**config.mk**
```make
export PLATFORM = asap7
export DESIGN_NAME = start_req_queue
export DESIGN_NICKNAME = d
export VERILOG_FILES = /design/src/rtl/start_req_queue.sv
export SDC_FILE = /design/constraint.sdc
export NUM_CORES = 1
export LEC_CHECK = 0
export BUFFER_PORTS_ARGS = -buffer_cell BUFx3_ASAP7_75t_R
export CORE_MARGIN = 2
export CORE_UTILIZATION = 50
export CORNER = BC
export CTS_CLUSTER_SIZE = 14
export DETAILED_ROUTE_END_ITERATION = 10
export PLACE_DENSITY = 0.8
export SYNTH_ARGS = -nofsm -noshare
export SYNTH_HDL_FRONTEND = slang
export SYNTH_SLANG_ARGS = --single-unit
```
**constraint.sdc**
```tcl
# times in ps, capacitances in fF
create_clock -name i_clk -period 490 [get_ports i_clk]
set_input_delay 0 -clock i_clk [delete_from_list [all_inputs] [get_ports i_clk]]
set_output_delay 0 -clock i_clk [all_outputs]
set_load 3 [all_outputs]
```
**src/rtl/start_req_queue.sv**
```systemverilog
// start_req_queue: counts pending start requests and drives a level start
// handshake towards a downstream busy counter (accept = o_start && !i_busy),
// with an optional idle gap after each accepted start.
// Optional feature macro: START_REQ_QUEUE_DROP_CNT_EN enables the saturating
// dropped-event counter on o_drop_count; otherwise it is tied to zero.
module start_req_queue #(
   parameter logic [7:0] MAX_PENDING = 8'd15,
   parameter logic [7:0] GAP_CYCLES  = 8'd0
) (
   input  logic        i_clk,
   input  logic        i_reset_n,
   input  logic        i_event,
   input  logic        i_busy,
   output logic        o_start,
   output logic [7:0]  o_pending,
   output logic        o_full,
   output logic        o_overflow,
   output logic [15:0] o_drop_count
);

   typedef enum logic [1:0] {
      S_IDLE,
      S_REQ,
      S_GAP
   } state_t;

   state_t     r_state;
   state_t     w_state_nxt;
   logic [7:0] r_pending;
   logic [7:0] w_pending_nxt;
   logic [7:0] r_gap_cnt;
   logic [7:0] w_gap_nxt;
   logic       r_overflow;
   logic       w_accept;
   logic       w_taken;
   logic       w_drop;

   // A full queue still takes an event when an accept frees a slot in the same cycle.
   assign w_accept      = (r_state == S_REQ) && !i_busy;
   assign w_taken       = i_event && ((r_pending < MAX_PENDING) || w_accept);
   assign w_drop        = i_event && !w_taken;
   assign w_pending_nxt = r_pending + {7'd0, w_taken} - {7'd0, w_accept};

   // State, pending count, gap counter and overflow pulse registers.
   always_ff @(posedge i_clk or negedge i_reset_n) begin
      if (!i_reset_n) begin
         r_state    <= S_IDLE;
         r_pending  <= '0;
         r_gap_cnt  <= '0;
         r_overflow <= 1'b0;
      end else begin
         r_state    <= w_state_nxt;
         r_pending  <= w_pending_nxt;
         r_gap_cnt  <= w_gap_nxt;
         r_overflow <= w_drop;
      end
   end

   // Next-state logic; the gap counter is loaded with GAP_CYCLES-1 so GAP lasts GAP_CYCLES cycles.
   always_comb begin
      w_state_nxt = r_state;
      w_gap_nxt   = r_gap_cnt;
      case (r_state)
         S_IDLE: begin
            if (w_pending_nxt != 8'd0) w_state_nxt = S_REQ;
         end
         S_REQ: begin
            if (w_accept) begin
               if (GAP_CYCLES != 8'd0) begin
                  w_state_nxt = S_GAP;
                  w_gap_nxt   = GAP_CYCLES - 8'd1;
               end else if (w_pending_nxt == 8'd0) begin
                  w_state_nxt = S_IDLE;
               end
            end
         end
         S_GAP: begin
            if (r_gap_cnt != 8'd0) begin
               w_gap_nxt = r_gap_cnt - 8'd1;
            end else begin
               w_state_nxt = (w_pending_nxt != 8'd0) ? S_REQ : S_IDLE;
            end
         end
         default: begin
            w_state_nxt = S_IDLE;
            w_gap_nxt   = '0;
         end
      endcase
   end

   assign o_start    = (r_state == S_REQ);
   assign o_pending  = r_pending;
   assign o_full     = (r_pending == MAX_PENDING);
   assign o_overflow = r_overflow;

`ifdef START_REQ_QUEUE_DROP_CNT_EN
   logic [15:0] r_drop_count;

   // Saturating count of dropped events.
   always_ff @(posedge i_clk or negedge i_reset_n) begin
      if (!i_reset_n) begin
         r_drop_count <= '0;
      end else if (w_drop && (r_drop_count != 16'hFFFF)) begin
         r_drop_count <= r_drop_count + 16'd1;
      end
   end

   assign o_drop_count = r_drop_count;
`else
   assign o_drop_count = '0;
`endif

endmodule

```
==> metrics <==
first-pass GRT wire length=349 um; crit start category=register; vias in the first global route=705; Die X=8.62 um; wire length per cell=1.52 um; switching pwr=0.0944 mW; Seq pwr share=34.3%; vias=729; Internal Power=0.133 mW; Setup Slack @ Placement=176 ps; Worst Skew=1.55 ps; worst-margin pin slew=63.6 ps; Final Cycle Share=64.9%; Std-Cell Rows=16; max-capacitance violation count=0; post_cts resized=0; total congestion overflow=0; Core Region=19.6 sq um; synthesized area=10.7 sq um; commonest non-fill, non-tap cell in the layout=TIELOx1; final non-filler cell area=12.8 sq um; CP required=515 ps; share of post-route cells with drive strength above 1=30.9%; # IOs=31; area added between synthesis and finish=20.2%; #FFs+latches synth=10; clock tree buffer depth=2; clock root cell=BUFx2; sequential share of the synthesized area=35.5%; RSZ-0062 raised after global routing=false; antenna-violating nets left=0; Critical Setup Path Class=reg2reg; Worst EP arrival=342 ps; fillcell total=116; setup ws final=172 ps; Register Area=3.79 sq um; largest net degree at the start of global routing=11; Crit. Startpoint=o_pending[2]; Slew HR=80.1%; Net Sw Frac=41.5%; via/cell ratio=5.13; NumNets Final=116; Syn Area/Cell=0.126 sq um; area of placed instances=12.1 sq um; Setup crit end kind=register; end of the worst register-to-register path=r_state[0]; Worst-Skew Late Latency=29 ps; Clock transition at path regs=15 ps; Multi-input gate area=4.40 sq um; Max Freq=3150 MHz; Clock power frac=12.5%; CTS H-tree lvls=1; IO buf count=14; Hold Path Class=in2reg; gr usage total=3.66%; Leak Pwr=6.47 nW; # diodes=0; Combinational Power Share=53.2%; setup TNS=0 ps; HPWL after DPL=187 um; Max VDD drop=5.20 mV; total clock sinks=10; first drt pass iteration count=4; Total Wirelength=216 um; Crit Path Max Fanout=9; status=finished, final reports clean; Initial Utilization=54.5%; TritonCTS Buffers=3; Die ar.=74.3 sq um; crit path time final=318 ps; # DRC=0; yosys warns=1; Syn Inst Count=85; Cell variety after synth=26; commonest cells after routing, fill and taps aside=16 x TIELOx1, 15 x INVx1, 14 x BUFx3, 10 x DFFASRHQNx1, 10 x TIEHIx1; r2r setup slk=172 ps; RD Place Congestion=0.506; Reg2Reg Depth=10; final setup fails=0; Starting DRT DRC Count=11; Power Density=17700 nW/um^2; CTS tree=done; Worst setup endpoint=r_state[0]; final hold slack=1.25 ps; Final Hold Viols=0; Slew Viols, Final=0; Die Y-Extent=8.62 um; RR Startpoint=o_pending[2]
[registers in the layout, summed over array words and instances (netlist names)]
name,flops
o_pending,8
o_overflow,1
r_state,1
[synthesized netlist by cell type]
cell type	number	area share, %
AND2x2	1	0.82
XOR2x2	1	1.5
AO21x1	2	1.6
NOR3x1	1	1.5
XNOR2x2	5	7.5
TIEHIx1	1	0.41
FAx1	1	1.9
BUFx4f	1	1.1
OA21x2	3	2.9
AND3x1	1	0.82
AO33x2	1	1.4
INVx1	15	6.1
NAND2x1	2	1.6
BUFx3	1	0.82
AND4x1	4	3.8
OR5x1	1	1.1
DFFASRHQNx1	10	36
OR4x1	2	1.9
NOR2x1	3	2.5
BUFx6f	2	2.7
OR3x1	3	2.5
OR2x2	1	0.82
XNOR2x1	3	4.9
BUFx2	17	12
TIELOx1	1	0.41
AND5x1	2	2.2
[layout make-up]
cell class	instances	area share (%)
Timing Repair Buffer	18	11.8
Multi-Input combinational cell	37	34.3
Inverter	15	5.11
Clock buffer	4	3.07
Tie cell	26	8.86
Tap cell	32	7.27
Sequential cell	10	29.5
[stage by stage]
stage,utilization (%),total power [mW],instances
after floorplan,-,0.187,109
after global placement,62.0,0.199,134
after detailed placement,62.0,0.200,134
after CTS,65.5,0.229,142
after global routing,65.5,0.237,142
final,65.5,0.227,142
[timing repair]
action / in CTS / in global routing
setup buffers: 0 / 0
endpoints found under the hold margin: 11 / 0
hold buffers: 4 / 0
[routing by layer]
metal	track usage (%)	vias to the layer above	wire (um)
M7	0	-	0
M6	0	0	0
M5	1.90	0	16
M4	1.72	22	20
M3	7.32	53	110
M2	6.96	385	68
M1	-	269	-
[critical path, stage by stage (launching register included)]
cell	delay, ps
DFFASRHQNx1	65
OR4x1	36
NAND2x1	11
OA21x2	20
NOR2x1	12
FAx1	37
AND4x1	33
AO21x1	14
XNOR2x2	26
OR4x1	25
OR5x1	32
[power groups by stage]
| stage | logic [mW] | clock network, mW | registers [mW] |
|---|---|---|---|
| after floorplan | 0.124 | 0 | 0.0630 |
| after global placement | 0.120 | 0 | 0.0784 |
| after detailed placement | 0.121 | 0 | 0.0791 |
| after CTS | 0.122 | 0.0284 | 0.0782 |
| after global routing | 0.127 | 0.0301 | 0.0798 |
| final | 0.121 | 0.0284 | 0.0781 |
[kinds of logic after synthesis]
kind of cell / Yosys count / synth area share [%]
fa+ha+maj: 1 / 1.91
other cells: 2 / 0.820
simple gates: 21 / 19.5
compound gates: 6 / 5.87
buf+inv: 36 / 22.4
xor+xnor: 9 / 13.9
flops: 10 / 35.5
[worst min-delay path by stage]
| stage | slack [ps] | startpoint | cells after the start | endpoint |
|---|---|---|---|---|
| finish | 1 | i_busy | 3 | o_overflow |
| global route | 0.7 | i_busy | 3 | o_overflow |
| CTS | 0.9 | i_busy | 3 | o_overflow |
| detailed placement | 5 | i_reset_n | 1 | o_overflow |
| global placement | 5 | i_reset_n | 1 | o_overflow |
| floorplan | -17 | i_reset_n | 0 | o_overflow |
(Power assumes the default switching activity.)
